This run uses the ASAP7 PDK with modified .lib files. The gates' delay, capacitance and power values were changed, so the results differ from those of the original ASAP7. The other PDK files (.lef, .gds, wire RC) are unchanged.

--- config.mk ---
export PLATFORM = asap7
export DESIGN_NAME = spi_tx
export DESIGN_NICKNAME = d
export VERILOG_FILES = /design/src/rtl/spi_pkg.sv /design/src/rtl/spi_tx.sv
export SDC_FILE = /design/constraint.sdc
export NUM_CORES = 1
export LEC_CHECK = 0
export BUFFER_PORTS_ARGS = -buffer_cell BUFx4_ASAP7_75t_R
export CORE_MARGIN = 1
export CORE_UTILIZATION = 35
export CORNER = TC
export DETAILED_ROUTE_END_ITERATION = 10
export PLACE_DENSITY = 0.61
export SYNTH_ARGS = -nofsm -noshare
export SYNTH_HDL_FRONTEND = slang
export SYNTH_SLANG_ARGS = --single-unit
export TC_NLDM_LIB_FILES = /design/modified/asap7sc7p5t_AO_RVT_TT_nldm_211120.lib /design/modified/asap7sc7p5t_INVBUF_RVT_TT_nldm_220122.lib /design/modified/asap7sc7p5t_OA_RVT_TT_nldm_211120.lib /design/modified/asap7sc7p5t_SIMPLE_RVT_TT_nldm_211120.lib /design/modified/asap7sc7p5t_SEQ_RVT_TT_nldm_220123.lib
export TNS_END_PERCENT = 10
--- constraint.sdc ---
# times in ps, capacitances in fF
create_clock -name clk -period 1030 [get_ports clk]
set_clock_uncertainty 20 [all_clocks]
set_input_delay 206 -clock clk [delete_from_list [all_inputs] [get_ports clk]]
set_output_delay 206 -clock clk [all_outputs]
set_load 1 [all_outputs]
--- src/rtl/spi_pkg.sv ---
// Shared definitions for the SPI master datapath shifters.
// The default length target is shared by the transmit and receive shifters.
package spi_pkg;

    localparam int SPI_WORD_W = 32;
    localparam int SPI_CNT_W  = 16;

    localparam logic [SPI_CNT_W-1:0] SPI_CNT_TRGT_DEFAULT = 16'h8;

    typedef enum logic [1:0] {
        IDLE,
        TRANSMIT,
        WAIT_FIFO
    } tx_state_e;

endpackage

--- src/rtl/spi_tx.sv ---
// SPI master transmit shifter: pops 32-bit words from the TX FIFO and shifts them
// out MSB-first on one lane (standard) or four lanes (quad), one step per tx_edge.
module spi_tx
    import spi_pkg::*;
(
    input  logic                 clk,
    input  logic                 rstn,
    input  logic                 en,
    input  logic                 tx_edge,
    output logic                 tx_done,
    output logic                 sdo0,
    output logic                 sdo1,
    output logic                 sdo2,
    output logic                 sdo3,
    input  logic                 en_quad_in,
    input  logic [SPI_CNT_W-1:0] counter_in,
    input  logic                 counter_in_upd,
    input  logic [SPI_WORD_W-1:0] data,
    input  logic                 data_valid,
    output logic                 data_ready,
    output logic                 clk_en_o
);

    tx_state_e state, state_next;

    logic [SPI_CNT_W-1:0]  counter, counter_next;
    logic [SPI_CNT_W-1:0]  counter_trgt, counter_trgt_next;
    logic [SPI_WORD_W-1:0] sr, sr_next;
    logic                  done;
    logic                  word_end;

    // A target of zero wraps to 16'hFFFF here, so it never ends a transfer early.
    assign done     = tx_edge && (counter == (counter_trgt - SPI_CNT_W'(1)));
    assign word_end = en_quad_in ? (counter[2:0] == 3'd7) : (counter[4:0] == 5'd31);

    assign sdo0 = en_quad_in ? sr[28] : sr[31];
    assign sdo1 = en_quad_in ? sr[29] : 1'b0;
    assign sdo2 = en_quad_in ? sr[30] : 1'b0;
    assign sdo3 = en_quad_in ? sr[31] : 1'b0;

    always_comb begin
        counter_trgt_next = counter_trgt;
        if (counter_in_upd) begin
            counter_trgt_next = en_quad_in ? (counter_in >> 2) : counter_in;
        end
    end

    always_comb begin
        state_next   = state;
        counter_next = counter;
        sr_next      = sr;
        data_ready   = 1'b0;
        clk_en_o     = 1'b0;
        tx_done      = 1'b0;

        case (state)
            IDLE: begin
                if (en && data_valid) begin
                    data_ready = 1'b1;
                    sr_next    = data;
                    state_next = TRANSMIT;
                end
            end

            TRANSMIT: begin
                clk_en_o = 1'b1;
                if (tx_edge) begin
                    counter_next = counter + SPI_CNT_W'(1);
                    sr_next      = en_quad_in ? (sr << 4) : (sr << 1);
                    if (done) begin
                        tx_done      = 1'b1;
                        counter_next = '0;
                        state_next   = IDLE;
                    end else if (word_end) begin
                        if (data_valid) begin
                            data_ready = 1'b1;
                            sr_next    = data;
                        end else begin
                            // Drop the clock request in this very cycle so no edge arrives without data.
                            clk_en_o   = 1'b0;
                            state_next = WAIT_FIFO;
                        end
                    end
                end
            end

            WAIT_FIFO: begin
                if (data_valid) begin
                    data_ready = 1'b1;
                    sr_next    = data;
                    state_next = TRANSMIT;
                end
            end

            default: begin
                state_next = IDLE;
            end
        endcase
    end

    always_ff @(posedge clk) begin
        if (!rstn) begin
            state        <= IDLE;
            counter      <= '0;
            counter_trgt <= SPI_CNT_TRGT_DEFAULT;
            sr           <= '0;
        end else begin
            state        <= state_next;
            counter      <= counter_next;
            counter_trgt <= counter_trgt_next;
            sr           <= sr_next;
        end
    end

endmodule

--- asap7_excerpts/config.mk ---
# Excerpt of asap7/config.mk
# The design's config.mk overrides what is set with ?=.
export DONT_USE_CELLS          = *x1p*_ASAP7* *xp*_ASAP7*
export DONT_USE_CELLS          += SDF* ICG*
export IO_PLACER_H             ?= M4
export IO_PLACER_V             ?= M5
export PLACE_DENSITY ?= 0.60
export MIN_ROUTING_LAYER       ?= M2
export MIN_CLK_ROUTING_LAYER   ?= M4
export MAX_ROUTING_LAYER       ?= M7
--- asap7_excerpts/tech.lef ---
# Excerpt of asap7/lef/asap7_tech_1x_201209.lef
LAYER M1
  TYPE ROUTING ;
  DIRECTION VERTICAL ;
  PITCH 0.036 ;
  WIDTH 0.018 ;
END M1
LAYER M2
  TYPE ROUTING ;
  DIRECTION HORIZONTAL ;
  WIDTH 0.018 ;
  PITCH 0.045 0.036 ;
END M2
LAYER M3
  TYPE ROUTING ;
  DIRECTION VERTICAL ;
  PITCH 0.036 ;
  WIDTH 0.018 ;
END M3
LAYER M4
  TYPE ROUTING ;
  DIRECTION HORIZONTAL ;
  PITCH 0.048 ;
  WIDTH 0.024 ;
END M4
LAYER M5
  TYPE ROUTING ;
  DIRECTION VERTICAL ;
  PITCH 0.048 ;
  WIDTH 0.024 ;
END M5
LAYER M6
  TYPE ROUTING ;
  DIRECTION HORIZONTAL ;
  PITCH 0.064 ;
  WIDTH 0.032 ;
END M6
LAYER M7
  TYPE ROUTING ;
  DIRECTION VERTICAL ;
  PITCH 0.064 ;
  WIDTH 0.032 ;
  TYPE ROUTING ;
  DIRECTION VERTICAL ;
END M7
# Excerpt of asap7/lef/asap7sc7p5t_28_R_1x_220121a.lef
SITE asap7sc7p5t
  CLASS CORE ;
  SIZE 0.054 BY 0.270 ;
END asap7sc7p5t
--- asap7_excerpts/setRC.tcl ---
# Excerpt of asap7/setRC.tcl
# Resistance in kohm and capacitance in fF, per um of wire. Final timing uses extracted values instead.
set_layer_rc -layer M2 -resistance 4.62311E-02 -capacitance 1.84542E-01
set_layer_rc -layer M3 -resistance 3.63251E-02 -capacitance 1.53955E-01
set_layer_rc -layer M4 -resistance 2.03083E-02 -capacitance 1.89434E-01
set_layer_rc -layer M5 -resistance 1.93005E-02 -capacitance 1.71593E-01
set_layer_rc -layer M6 -resistance 1.18619E-02 -capacitance 1.76146E-01
set_layer_rc -layer M7 -resistance 1.25311E-02 -capacitance 1.47030E-01
set_wire_rc -signal -resistance 3.23151E-02 -capacitance 1.73323E-01
set_wire_rc -clock -resistance 5.13971E-02 -capacitance 1.44549E-01
--- asap7_excerpts/modified/cells.lib ---
/* Modified .lib (not the original ASAP7 values) */
/* An excerpt, not the whole library; the values are the modified ones that the flow read. Cells:
   for some kinds of gate, the type with the most instances after synthesis of run 1. It also covers
   part of the worst setup path after synthesis of run 1. Some of that path's arcs have their delay
   table, with only the index points near the path's slews and loads. Of an arc's conditions, only
   those that set its delay on the path are kept. The other tables are samples, cut to their first
   index points. Units and nominal conditions, the same in each file, are given once. Other cells,
   attributes and tables are omitted. */
/* /design/modified/asap7sc7p5t_AO_RVT_TT_nldm_211120.lib (modified) */
library (asap7sc7p5t_AO_RVT_TT_nldm_211120) {
  delay_model : table_lookup;
  capacitive_load_unit (1,ff);
  leakage_power_unit : "1pW";
  time_unit : "1ps";
  voltage_unit : "1V";
  nom_voltage : 0.7;
  lu_table_template (delay_template_7x7_x1) {
    variable_1 : input_net_transition;
    variable_2 : total_output_net_capacitance;
  }
  cell (AO21x1_ASAP7_75t_R) {
    area : 0.08748;
    leakage_power () {
      value : 179.573;
    }
    pin (Y) {
      direction : output;
      function : "(A1 * A2) + (B)";
      timing () {
        related_pin : "A2";
        timing_sense : positive_unate;
        timing_type : combinational;
        cell_fall (delay_template_7x7_x1) {
          index_1 ("5, 10");
          index_2 ("0.72, 1.44");
          values ( \
            "21.1672, 24.5457", \
            "22.7594, 26.1419" \
          );
        }
      }
    }
    pin (A1) {
      direction : input;
      capacitance : 0.589387;
    }
    pin (A2) {
      direction : input;
      capacitance : 0.604221;
    }
    pin (B) {
      direction : input;
      capacitance : 0.604981;
    }
  }
  cell (AO221x1_ASAP7_75t_R) {
    area : 0.1458;
    pin (Y) {
      direction : output;
      function : "(A1 * A2) + (B1 * B2) + (C)";
      timing () {
        related_pin : "A2";
        timing_sense : positive_unate;
        timing_type : combinational;
        when : "(A1 * B1 * !B2 * !C)";
        cell_fall (delay_template_7x7_x1) {
          index_1 ("10, 20, 40");
          index_2 ("0.72, 1.44");
          values ( \
            "34.4203, 38.4453", \
            "36.9152, 40.9456", \
            "41.2656, 45.31" \
          );
        }
      }
    }
    pin (A1) {
      direction : input;
      capacitance : 0.500225;
    }
    pin (A2) {
      direction : input;
      capacitance : 0.463862;
    }
    pin (B1) {
      direction : input;
      capacitance : 0.548906;
    }
    pin (B2) {
      direction : input;
      capacitance : 0.514051;
    }
    pin (C) {
      direction : input;
      capacitance : 0.510557;
    }
  }
}
/* /design/modified/asap7sc7p5t_INVBUF_RVT_TT_nldm_220122.lib (modified) */
library (asap7sc7p5t_INVBUF_RVT_TT_nldm_211120) {
  lu_table_template (delay_template_7x7_x1) {
    variable_1 : input_net_transition;
    variable_2 : total_output_net_capacitance;
  }
  cell (BUFx2_ASAP7_75t_R) {
    area : 0.0729;
    leakage_power () {
      value : 321.965;
    }
    pin (Y) {
      direction : output;
      function : "A";
      timing () {
        related_pin : "A";
        timing_sense : positive_unate;
        timing_type : combinational;
        cell_fall (delay_template_7x7_x1) {
          index_1 ("10, 20");
          index_2 ("2.88, 5.76, 11.52");
          values ( \
            "26.0117, 31.9067, 42.7468", \
            "30.0374, 35.8574, 46.8117" \
          );
        }
      }
    }
    pin (A) {
      direction : input;
      capacitance : 0.512908;
    }
  }
  cell (INVx1_ASAP7_75t_R) {
    area : 0.04374;
    leakage_power () {
      value : 97.2017;
    }
    pin (Y) {
      direction : output;
      function : "!A";
      timing () {
        related_pin : "A";
        timing_sense : negative_unate;
        timing_type : combinational;
        cell_fall (delay_template_7x7_x1) {
          index_1 ("20, 40");
          index_2 ("0.72, 1.44, 2.88");
          values ( \
            "7.37745, 9.76324, 13.4332", \
            "9.68637, 13.0105, 17.9457" \
          );
        }
      }
    }
    pin (A) {
      direction : input;
      capacitance : 0.588932;
    }
  }
}
/* /design/modified/asap7sc7p5t_OA_RVT_TT_nldm_211120.lib (modified) */
library (asap7sc7p5t_OA_RVT_TT_nldm_211120) {
  lu_table_template (delay_template_7x7_x1) {
    variable_1 : input_net_transition;
    variable_2 : total_output_net_capacitance;
  }
  power_lut_template (power_template_7x7_x1) {
    variable_1 : input_transition_time;
    variable_2 : total_output_net_capacitance;
  }
  cell (OA21x2_ASAP7_75t_R) {
    area : 0.10206;
    leakage_power () {
      value : 234.725;
    }
    pin (Y) {
      direction : output;
      function : "(A1 * B) + (A2 * B)";
      timing () {
        related_pin : "A1";
        timing_sense : positive_unate;
        timing_type : combinational;
        cell_rise (delay_template_7x7_x1) {
          index_1 ("5, 10, 20");
          index_2 ("1.44, 2.88, 5.76");
          values ( \
            "14.7244, 17.2989, 21.7673", \
            "15.7861, 18.3588, 22.8217", \
            "18.097, 20.6306, 25.1013" \
          );
        }
      }
      internal_power () {
        related_pin : "B";
        when : "(!A1 * A2)";
        rise_power (power_template_7x7_x1) {
          index_1 ("5, 10, 20");
          index_2 ("1.44, 2.88");
          values ( \
            "0.293491, 0.307673", \
            "0.287234, 0.300989", \
            "0.280163, 0.286531" \
          );
        }
      }
    }
    pin (A1) {
      direction : input;
      capacitance : 0.449294;
    }
    pin (A2) {
      direction : input;
      capacitance : 0.473762;
    }
    pin (B) {
      direction : input;
      capacitance : 0.46385;
    }
  }
}
/* /design/modified/asap7sc7p5t_SIMPLE_RVT_TT_nldm_211120.lib (modified) */
library (asap7sc7p5t_SIMPLE_RVT_TT_nldm_211120) {
  lu_table_template (delay_template_7x7_x1) {
    variable_1 : input_net_transition;
    variable_2 : total_output_net_capacitance;
  }
  power_lut_template (power_template_7x7_x1) {
    variable_1 : input_transition_time;
    variable_2 : total_output_net_capacitance;
  }
  cell (AND3x1_ASAP7_75t_R) {
    area : 0.08748;
    leakage_power () {
      value : 250.892;
    }
    pin (Y) {
      direction : output;
      function : "(A * B * C)";
      timing () {
        related_pin : "C";
        timing_sense : positive_unate;
        timing_type : combinational;
        cell_fall (delay_template_7x7_x1) {
          index_1 ("10, 20, 40");
          index_2 ("0.72, 1.44");
          values ( \
            "14.5008, 16.7886", \
            "17.4183, 19.6993", \
            "22.081, 24.4586" \
          );
        }
      }
    }
    pin (A) {
      direction : input;
      capacitance : 0.448214;
    }
    pin (B) {
      direction : input;
      capacitance : 0.420291;
    }
    pin (C) {
      direction : input;
      capacitance : 0.41974;
    }
  }
  cell (NAND2x1_ASAP7_75t_R) {
    area : 0.08748;
    leakage_power () {
      value : 135.941;
    }
    pin (Y) {
      direction : output;
      function : "(!A) + (!B)";
      timing () {
        related_pin : "A";
        timing_sense : negative_unate;
        timing_type : combinational;
        cell_rise (delay_template_7x7_x1) {
          index_1 ("5, 10");
          index_2 ("0.72, 1.44");
          values ( \
            "7.47151, 9.60574", \
            "8.7066, 10.9109" \
          );
        }
      }
      internal_power () {
        related_pin : "B";
        rise_power (power_template_7x7_x1) {
          index_1 ("5, 10, 20");
          index_2 ("0.72, 1.44, 2.88");
          values ( \
            "0.275331, 0.286283, 0.295154", \
            "0.264499, 0.27308, 0.283006", \
            "0.253784, 0.260313, 0.270203" \
          );
        }
      }
    }
    pin (A) {
      direction : input;
      capacitance : 0.930772;
    }
    pin (B) {
      direction : input;
      capacitance : 0.930911;
    }
  }
  cell (NOR2x1_ASAP7_75t_R) {
    area : 0.08748;
    leakage_power () {
      value : 184.641;
    }
    pin (Y) {
      direction : output;
      function : "(!A * !B)";
      timing () {
        related_pin : "A";
        timing_sense : negative_unate;
        timing_type : combinational;
        cell_rise (delay_template_7x7_x1) {
          index_1 ("5, 10, 20");
          index_2 ("0.72, 1.44");
          values ( \
            "7.69181, 10.017", \
            "8.93795, 11.2815", \
            "10.9165, 13.5242" \
          );
        }
      }
    }
    pin (A) {
      direction : input;
      capacitance : 0.851156;
    }
    pin (B) {
      direction : input;
      capacitance : 0.864603;
    }
  }
  cell (OR3x1_ASAP7_75t_R) {
    area : 0.08748;
    leakage_power () {
      value : 213.379;
    }
    pin (Y) {
      direction : output;
      function : "(A) + (B) + (C)";
      timing () {
        related_pin : "A";
        timing_sense : positive_unate;
        timing_type : combinational;
        cell_fall (delay_template_7x7_x1) {
          index_1 ("10, 20, 40, 80");
          index_2 ("0.72, 1.44, 2.88");
          values ( \
            "31.607, 35.8499, 42.8367", \
            "34.994, 39.2266, 46.2049", \
            "41.4512, 45.7795, 52.8332", \
            "51.0896, 55.5209, 62.774" \
          );
        }
      }
    }
    pin (A) {
      direction : input;
      capacitance : 0.485037;
    }
    pin (B) {
      direction : input;
      capacitance : 0.453511;
    }
    pin (C) {
      direction : input;
      capacitance : 0.453745;
    }
  }
  cell (XNOR2x2_ASAP7_75t_R) {
    area : 0.16038;
    leakage_power () {
      value : 529.843;
    }
    pin (Y) {
      direction : output;
      function : "(A * B) + (!A * !B)";
      timing () {
        related_pin : "A";
        timing_sense : positive_unate;
        timing_type : combinational;
        when : "B";
        cell_rise (delay_template_7x7_x1) {
          index_1 ("5, 10");
          index_2 ("1.44, 2.88");
          values ( \
            "15.4174, 18.0193", \
            "16.2303, 18.8319" \
          );
        }
      }
    }
    pin (A) {
      direction : input;
      capacitance : 0.710038;
    }
    pin (B) {
      direction : input;
      capacitance : 0.686454;
    }
  }
}
/* /design/modified/asap7sc7p5t_SEQ_RVT_TT_nldm_220123.lib (modified) */
library (asap7sc7p5t_SEQ_RVT_TT_nldm_220123) {
  lu_table_template (delay_template_7x7) {
    variable_1 : input_net_transition;
    variable_2 : total_output_net_capacitance;
  }
  power_lut_template (passive_power_template_7x1) {
    variable_1 : input_transition_time;
  }
  cell (DFFHQNx1_ASAP7_75t_R) {
    area : 0.2916;
    leakage_power () {
      value : 445.69;
    }
    pin (QN) {
      direction : output;
      function : "IQN";
      timing () {
        related_pin : "CLK";
        timing_sense : non_unate;
        timing_type : rising_edge;
        cell_rise (delay_template_7x7) {
          index_1 ("5, 10, 20");
          index_2 ("0.72, 1.44");
          values ( \
            "42.197, 46.5827", \
            "43.7502, 48.1407", \
            "46.6826, 51.0745" \
          );
        }
      }
    }
    pin (CLK) {
      direction : input;
      capacitance : 0.351305;
      internal_power () {
        when : "(!D * !QN)";
        fall_power (passive_power_template_7x1) {
          index_1 ("5, 10");
          values ( \
            "0.958308, 0.952576" \
          );
        }
      }
    }
    pin (D) {
      direction : input;
      capacitance : 0.413528;
    }
    ff (IQN,IQNN) {
      clocked_on : "CLK";
      next_state : "!D";
    }
  }
}
# results with the modified .lib
[Cells and area after synthesis of run 1, for the excerpt's cell types]
Cells by type
  OA21x2: number 97, area of all instances 9.900 sq um
  INVx1: number 70, area of all instances 3.062 sq um
  DFFHQNx1: number 66, area of all instances 19.246 sq um
  NAND2x1: number 59, area of all instances 5.161 sq um
  BUFx2: number 58, area of all instances 4.228 sq um
  AND3x1: number 26, area of all instances 2.274 sq um
  XNOR2x2: number 19, area of all instances 3.047 sq um
  AO21x1: number 18, area of all instances 1.575 sq um
  OR3x1: number 13, area of all instances 1.137 sq um
  NOR2x1: number 5, area of all instances 0.437 sq um
  AO221x1: number 1, area of all instances 0.146 sq um
  other types (16): number 147, area of all instances 16.519 sq um
  total: number 579, area of all instances 66.733 sq um

[Cell delays on the worst setup path before layout of run 1]
OpenSTA, ideal clock, no wires.
Start of the path
  path kind: input-to-output
  arrival at the input port: 206.0 ps
Arc by arc
  BUFx2: pins A to Y, edge in and out rise to rise, input transition 0.0 ps, load capacitance 6.83 fF, arc delay 30.1 ps
  INVx1: pins A to Y, edge in and out rise to fall, input transition 37.5 ps, load capacitance 1.32 fF, arc delay 12.1 ps
  OR3x1: pins A to Y, edge in and out fall to fall, input transition 13.1 ps, load capacitance 0.46 fF, arc delay 31.2 ps
  AO221x1: pins A2 to Y, edge in and out fall to fall, input transition 12.1 ps, load capacitance 0.39 fF, arc delay 33.1 ps
  OR5x1: pins B to Y, edge in and out fall to fall, input transition 11.2 ps, load capacitance 1.20 fF, arc delay 52.6 ps
  OR3x1: pins A to Y, edge in and out fall to fall, input transition 23.4 ps, load capacitance 0.51 fF, arc delay 34.9 ps
  BUFx2: pins A to Y, edge in and out fall to fall, input transition 12.6 ps, load capacitance 4.36 fF, arc delay 30.1 ps
  AND3x1: pins C to Y, edge in and out fall to fall, input transition 21.4 ps, load capacitance 0.60 fF, arc delay 17.4 ps
  AO21x1: pins A2 to Y, edge in and out fall to fall, input transition 6.9 ps, load capacitance 1.00 fF, arc delay 23.1 ps
End of the path
  arrival: 470.4 ps
  data required time: 804.0 ps
  setup slack: 333.6 ps

# results with the modified .lib
==> impl_metrics.ini, run 1 <==
[status]
outcome = complete, no violations

[synthesis]
synthAdderAreaFrac = 0
async_flop_share = 0
synthCells = 579
ys.flop_type = DFFHQNx1
avgSynthCellArea_sq_um = 0.115
ys_ff_latch = 66
synth-xor-area-share = 0.0529
synth_simple_gate_area_frac = 0.211
yosys.area.top_type = DFFHQNx1
synthTopCellsByArea = DFFHQNx1, OA21x2, OA211x2
synth_top_cell_area_share = 0.288
synth_warnings = 1
yosysSeqAreaShare = 0.288
synth_nets = 634
ys_types = 27
synth_compound_area_frac = 0.334
synth_comb_area_leader = compound AO/OA/AOI/OAI gates
syn_area_sq_um = 66.7

[hold_path]
hold_path_depth = 2
hold_path_class = reg -> reg
min-delay-start = counter[11]

[route]
ant_nets = 0
routed_wl_mm = 1.28
vias_per_cell = 6.91
dr.pass1.iters = 3
drt_iter0_drc = 122
vias = 4807
drc = 0
wl_per_cell_um = 1.84

[grt]
grt_max_degree = 64
grt_pass1_wl_mm = 2.12
grt_usage = 0.0649
grt_overflow_total = 0
first_global_vias = 4692

[clock_tree]
cts_resized = 0
clk_latency_ps = 70
path_clk_slew_ps = 21
cts_setup_buffers = 0
ctsHoldBuffers = 0
cts_sinks = 66
cts_tree = done
numCtsBuffers = 9
clock_path_buffers = 2
cts_root_buf = BUFx4
h-tree-depth = 3

[worst_setup_path]
cp-start-kind = primary input
cp.arrival_ps = 511
cp_slowest_cell = OR3x1
r2r_cells = 7
timing.critical_path.depth = 9
regToRegStartpoint = counter[0]
crit_family = simple AND/OR/NAND/NOR gates
crit_type = in -> out
critPathMaxFanout = 9
cp_num_buf_inv = 3
max_stage_delay_ps = 60
critPathRequiredTime_ps = 804
cp-startpoint = tx_edge
end_kind = output port
crit_chain = BUFx4 > INVx1 > OR3x1 > AO221x1 > OR5x1 > OR3x1 > AND3x1 > AO21x1 > BUFx4

[layout]
syn2layout_area_growth_pct = 9.57
n_fill_cell = 927
multi_input_area_sq_um = 39.9
mostFrequentLayoutCells = OA21x2, INVx1, BUFx4
layout.area.seq_sq_um = 19.2
n_antenna_cell = 0
layout-drive-gt1-share = 0.460
layout_commonest_cell = OA21x2
nNetsFinal = 647

[power_and_ir_drop]
internal_power_mw = 0.232
switchingPower_mw = 0.0449
p_sw_frac = 0.162
p_clk_frac = 0.260
irDropWorstVdd_mv = 0.913
p_comb_frac = 0.231
total_power_mw = 0.277
power_frac_seq = 0.509
p_leak_nw = 119
p_per_area_nw_per_um2 = 3780

[sta]
setup_viol = 0
period_minus_slack_ps = 737
slew_headroom = 0.304
setup_slack_ps = 293
grt_setup_unrepaired = false
drv_slew = 0
finalHoldViolations = 0
post-route-period-util = 0.715
tightest_slew_ps = 223
finalSetupTns_ps = 0
fmax_mhz = 1360

[die]
die_y_um = 15.8
fp.dieW_um = 15.8
die_area_sq_um = 250
ios = 62
core_area_sq_um = 186
start_util = 0.359
num_rows = 50

[placed_design]
preCtsSetupSlack_ps = 296
dp.final_hpwl_um = 893
portBuffers = 61
gp_congestion = 0.543

[job]
drv_cap = 0
area by class of cell:
type                            count  area share
Inverter                           70      0.0419
Clock inverter                      1    0.000798
Timing Repair Buffer               63      0.0875
Sequential cell                    66       0.263
Multi-Input combinational cell    382       0.546
Clock buffer                       14      0.0211
Tap cell                          100      0.0399
synthesized netlist by cell type, types with 13 or more instances:
master	n
INVx1	70
DFFHQNx1	66
BUFx2	58
AND2x2	22
OA21x2	97
NAND2x1	59
XNOR2x2	19
OR3x1	13
AND3x1	26
OAI21x1	32
OA211x2	47
AO21x1	18
sequential cells by signal (all words and copies together), names as in the netlist:
register	cells
sr	32
counter_trgt	16
state	2
counter	16
cells by family (layout without fill, tap and decap cells):
logic type	count (synthesis)	count (layout)
and+or+nand+nor	154	154
DFF	66	66
AOI/OAI and AO/OA	206	206
xor gates and xnor gates	22	22
buffers and inverters	131	148
metrics by stage:
| step | util | instances | area [sq um] | hold slack [ps] |
|---|---|---|---|---|
| after floorplan | - | 579 | 66.7 | 35.0 |
| final | 0.393 | 696 | 73.1 | 37.4 |
| after global placement | 0.385 | 681 | 71.5 | 37.0 |
| after CTS | 0.393 | 696 | 73.1 | 37.5 |
| after global routing | 0.393 | 696 | 73.1 | 39.2 |
| after detailed placement | 0.385 | 681 | 71.5 | 36.8 |
path summary, 6_finish.rpt:
check,endpoint,slack [ps]
max,data_ready,293
max reg2reg,counter[15],557
min,counter[11],37
min reg2reg,counter[11],37
metal layers:
| metal | GRT usage | routed length, um |
|---|---|---|
| M6 | 0 | 0 |
| M4 | 0.0256 | 87 |
| M7 | 0 | 0 |
| M3 | 0.130 | 634 |
| M2 | 0.138 | 511 |
| M5 | 0.0223 | 51 |
worst min-delay path, stage by stage (launching register included):
cell and delay (ps):
DFFHQNx1 52, NAND2x1 7, AND3x1 12
power groups by stage:
stage	sequential, mW	clock (mW)	combinational [mW]
CTS	0.141	0.0727	0.0640
global route	0.141	0.0752	0.0667
finish	0.141	0.0718	0.0639
floorplan	0.145	0	0.0541
detailed placement	0.146	0	0.0638
global placement	0.146	0	0.0634
Note: power is estimated with default switching activity, not from simulation.
==> inputs of run 2 (changes only) <==
--- a/config.mk
+++ b/config.mk
@@ -10,7 +10,7 @@
 export CORE_UTILIZATION = 35
 export CORNER = TC
 export DETAILED_ROUTE_END_ITERATION = 10
-export PLACE_DENSITY = 0.61
+export PLACE_DENSITY = 0.63
 export SYNTH_ARGS = -nofsm -noshare
 export SYNTH_HDL_FRONTEND = slang
 export SYNTH_SLANG_ARGS = --single-unit
==> constraint.sdc (replaced) <==
# times in ps, capacitances in fF
create_clock -name clk -period 635 [get_ports clk]
set_clock_uncertainty 20 [all_clocks]
set_input_delay 127 -clock clk [delete_from_list [all_inputs] [get_ports clk]]
set_output_delay 127 -clock clk [all_outputs]
set_load 1 [all_outputs]
# results with the modified .lib
==> run 2 against run 1 <==
- flip-flop and latch count is the same
- setup slack lost 260 ps
- core utilization grew 0.079 points
- critical path type is now reg -> out
==> impl_metrics.ini, run 2 (synthesis gave the netlist of run 1 again) <==
[job]
drv_cap = 0

[die]
ios = 62
num_rows = 50
core_area_sq_um = 186
fp.dieW_um = 15.8
die_area_sq_um = 250
die_y_um = 15.8
start_util = 0.359

[layout]
layout-drive-gt1-share = 0.462
regMostFlops = sr
post-route-util = 0.394
layout_commonest_cell = OA21x2
top_regs = sr (32), counter (16), counter_trgt (16)
nNetsFinal = 647
syn2layout_area_growth_pct = 9.79
final_area_sq_um = 73.3
n_antenna_cell = 0
largest_register_ffs = 32
mostFrequentLayoutCells = OA21x2, INVx1, BUFx4
n_fill_cell = 919

[sta]
fmax_mhz = 1670
whs_ps = 37.3
finalSetupTns_ps = 0
period_minus_slack_ps = 598
finalHoldViolations = 0
post-route-period-util = 0.942
setup_viol = 0
drv_slew = 0
grt_setup_unrepaired = false
tightest_slew_ps = 257
slew_headroom = 0.198
setup_slack_ps = 36.6

[clock_tree]
cts_sinks = 66
clock_path_buffers = 2
cts_tree = done
cts_root_buf = BUFx4
clk_latency_ps = 70
cts_setup_buffers = 0
path_clk_slew_ps = 22
numCtsBuffers = 9
ctsHoldBuffers = 0
h-tree-depth = 3

[route]
vias_per_cell = 6.92
drt_iter0_drc = 170
drc = 0
dr.pass1.iters = 4
vias = 4820
wl_per_cell_um = 1.86
ant_nets = 0
routed_wl_mm = 1.30

[grt]
grt_max_degree = 80
grt_usage = 0.0652
grt_overflow_total = 0
first_global_vias = 4673
grt_pass1_wl_mm = 2.12

[worst_setup_path]
critPathMaxFanout = 17
cp.arrival_ps = 451
end_kind = output port
cp-start-kind = register
critPathRequiredTime_ps = 488
crit_type = reg -> out

[power_and_ir_drop]
p_per_area_nw_per_um2 = 6130
p_leak_nw = 119
irDropWorstVdd_mv = 1.45

[placed_design]
dpl_cell_area_sq_um = 71.6
preCtsSetupSlack_ps = 57.4
dp.final_hpwl_um = 901
gp_congestion = 0.566
portBuffers = 61

[hold_path]
hold_path_class = reg -> reg

[status]
outcome = complete, no violations
-- run 2: routing by layer --
layer | track usage | wire length (um)
M5 | 0.0230 | 46
M6 | 0 | 0
M7 | 0 | 0
M2 | 0.138 | 515
M4 | 0.0243 | 97
M3 | 0.132 | 639
-- run 2: area by class of cell --
type                            count  area (sq um)  share of cell area
Sequential cell                    66          19.2               0.263
Multi-Input combinational cell    382          39.9               0.545
Clock buffer                       13          1.47              0.0201
Inverter                           70          3.06              0.0418
Tap cell                          100          2.92              0.0398
Clock inverter                      3         0.204             0.00279
Timing Repair Buffer               63          6.46              0.0882
-- run 2: repair_timing --
item / in CTS / in global routing
resized for setup: 0 / 1
hold endpoints to repair: 0 / 0
setup endpoints to repair: 0 / 1
-- run 2: metrics by stage --
stage / instances / total power [mW]
floorplan: 579 / 0.323
global placement: 681 / 0.339
detailed placement: 681 / 0.340
CTS: 697 / 0.450
global route: 697 / 0.459
finish: 697 / 0.449
-- run 2: worst paths after layout --
check	from	endpoint	slack, ps	cells past startpoint
setup / recovery	counter_trgt[1]	data_ready	37	8
hold / removal	counter[11]	counter[11]	37	2
setup reg to reg	counter[0]	counter[15]	168	7
hold reg to reg	counter[11]	counter[11]	37	2
-- run 2: worst max-delay path: stages (launching register included) --
cell	delay, ps
DFFHQNx1	61
AND4x2	59
AOI21x1	19
OR4x1	46
OR5x1	58
OR3x1	61
AND3x1	25
AO21x1	22
BUFx4	29
-- run 2: power breakdown --
group          switching, mW  internal [mW]  total (mW)  leakage (nW)
clock                 0.0387         0.0788       0.118          4.70
sequential           0.00673          0.222       0.229          28.7
combinational         0.0301         0.0728       0.103          86.0
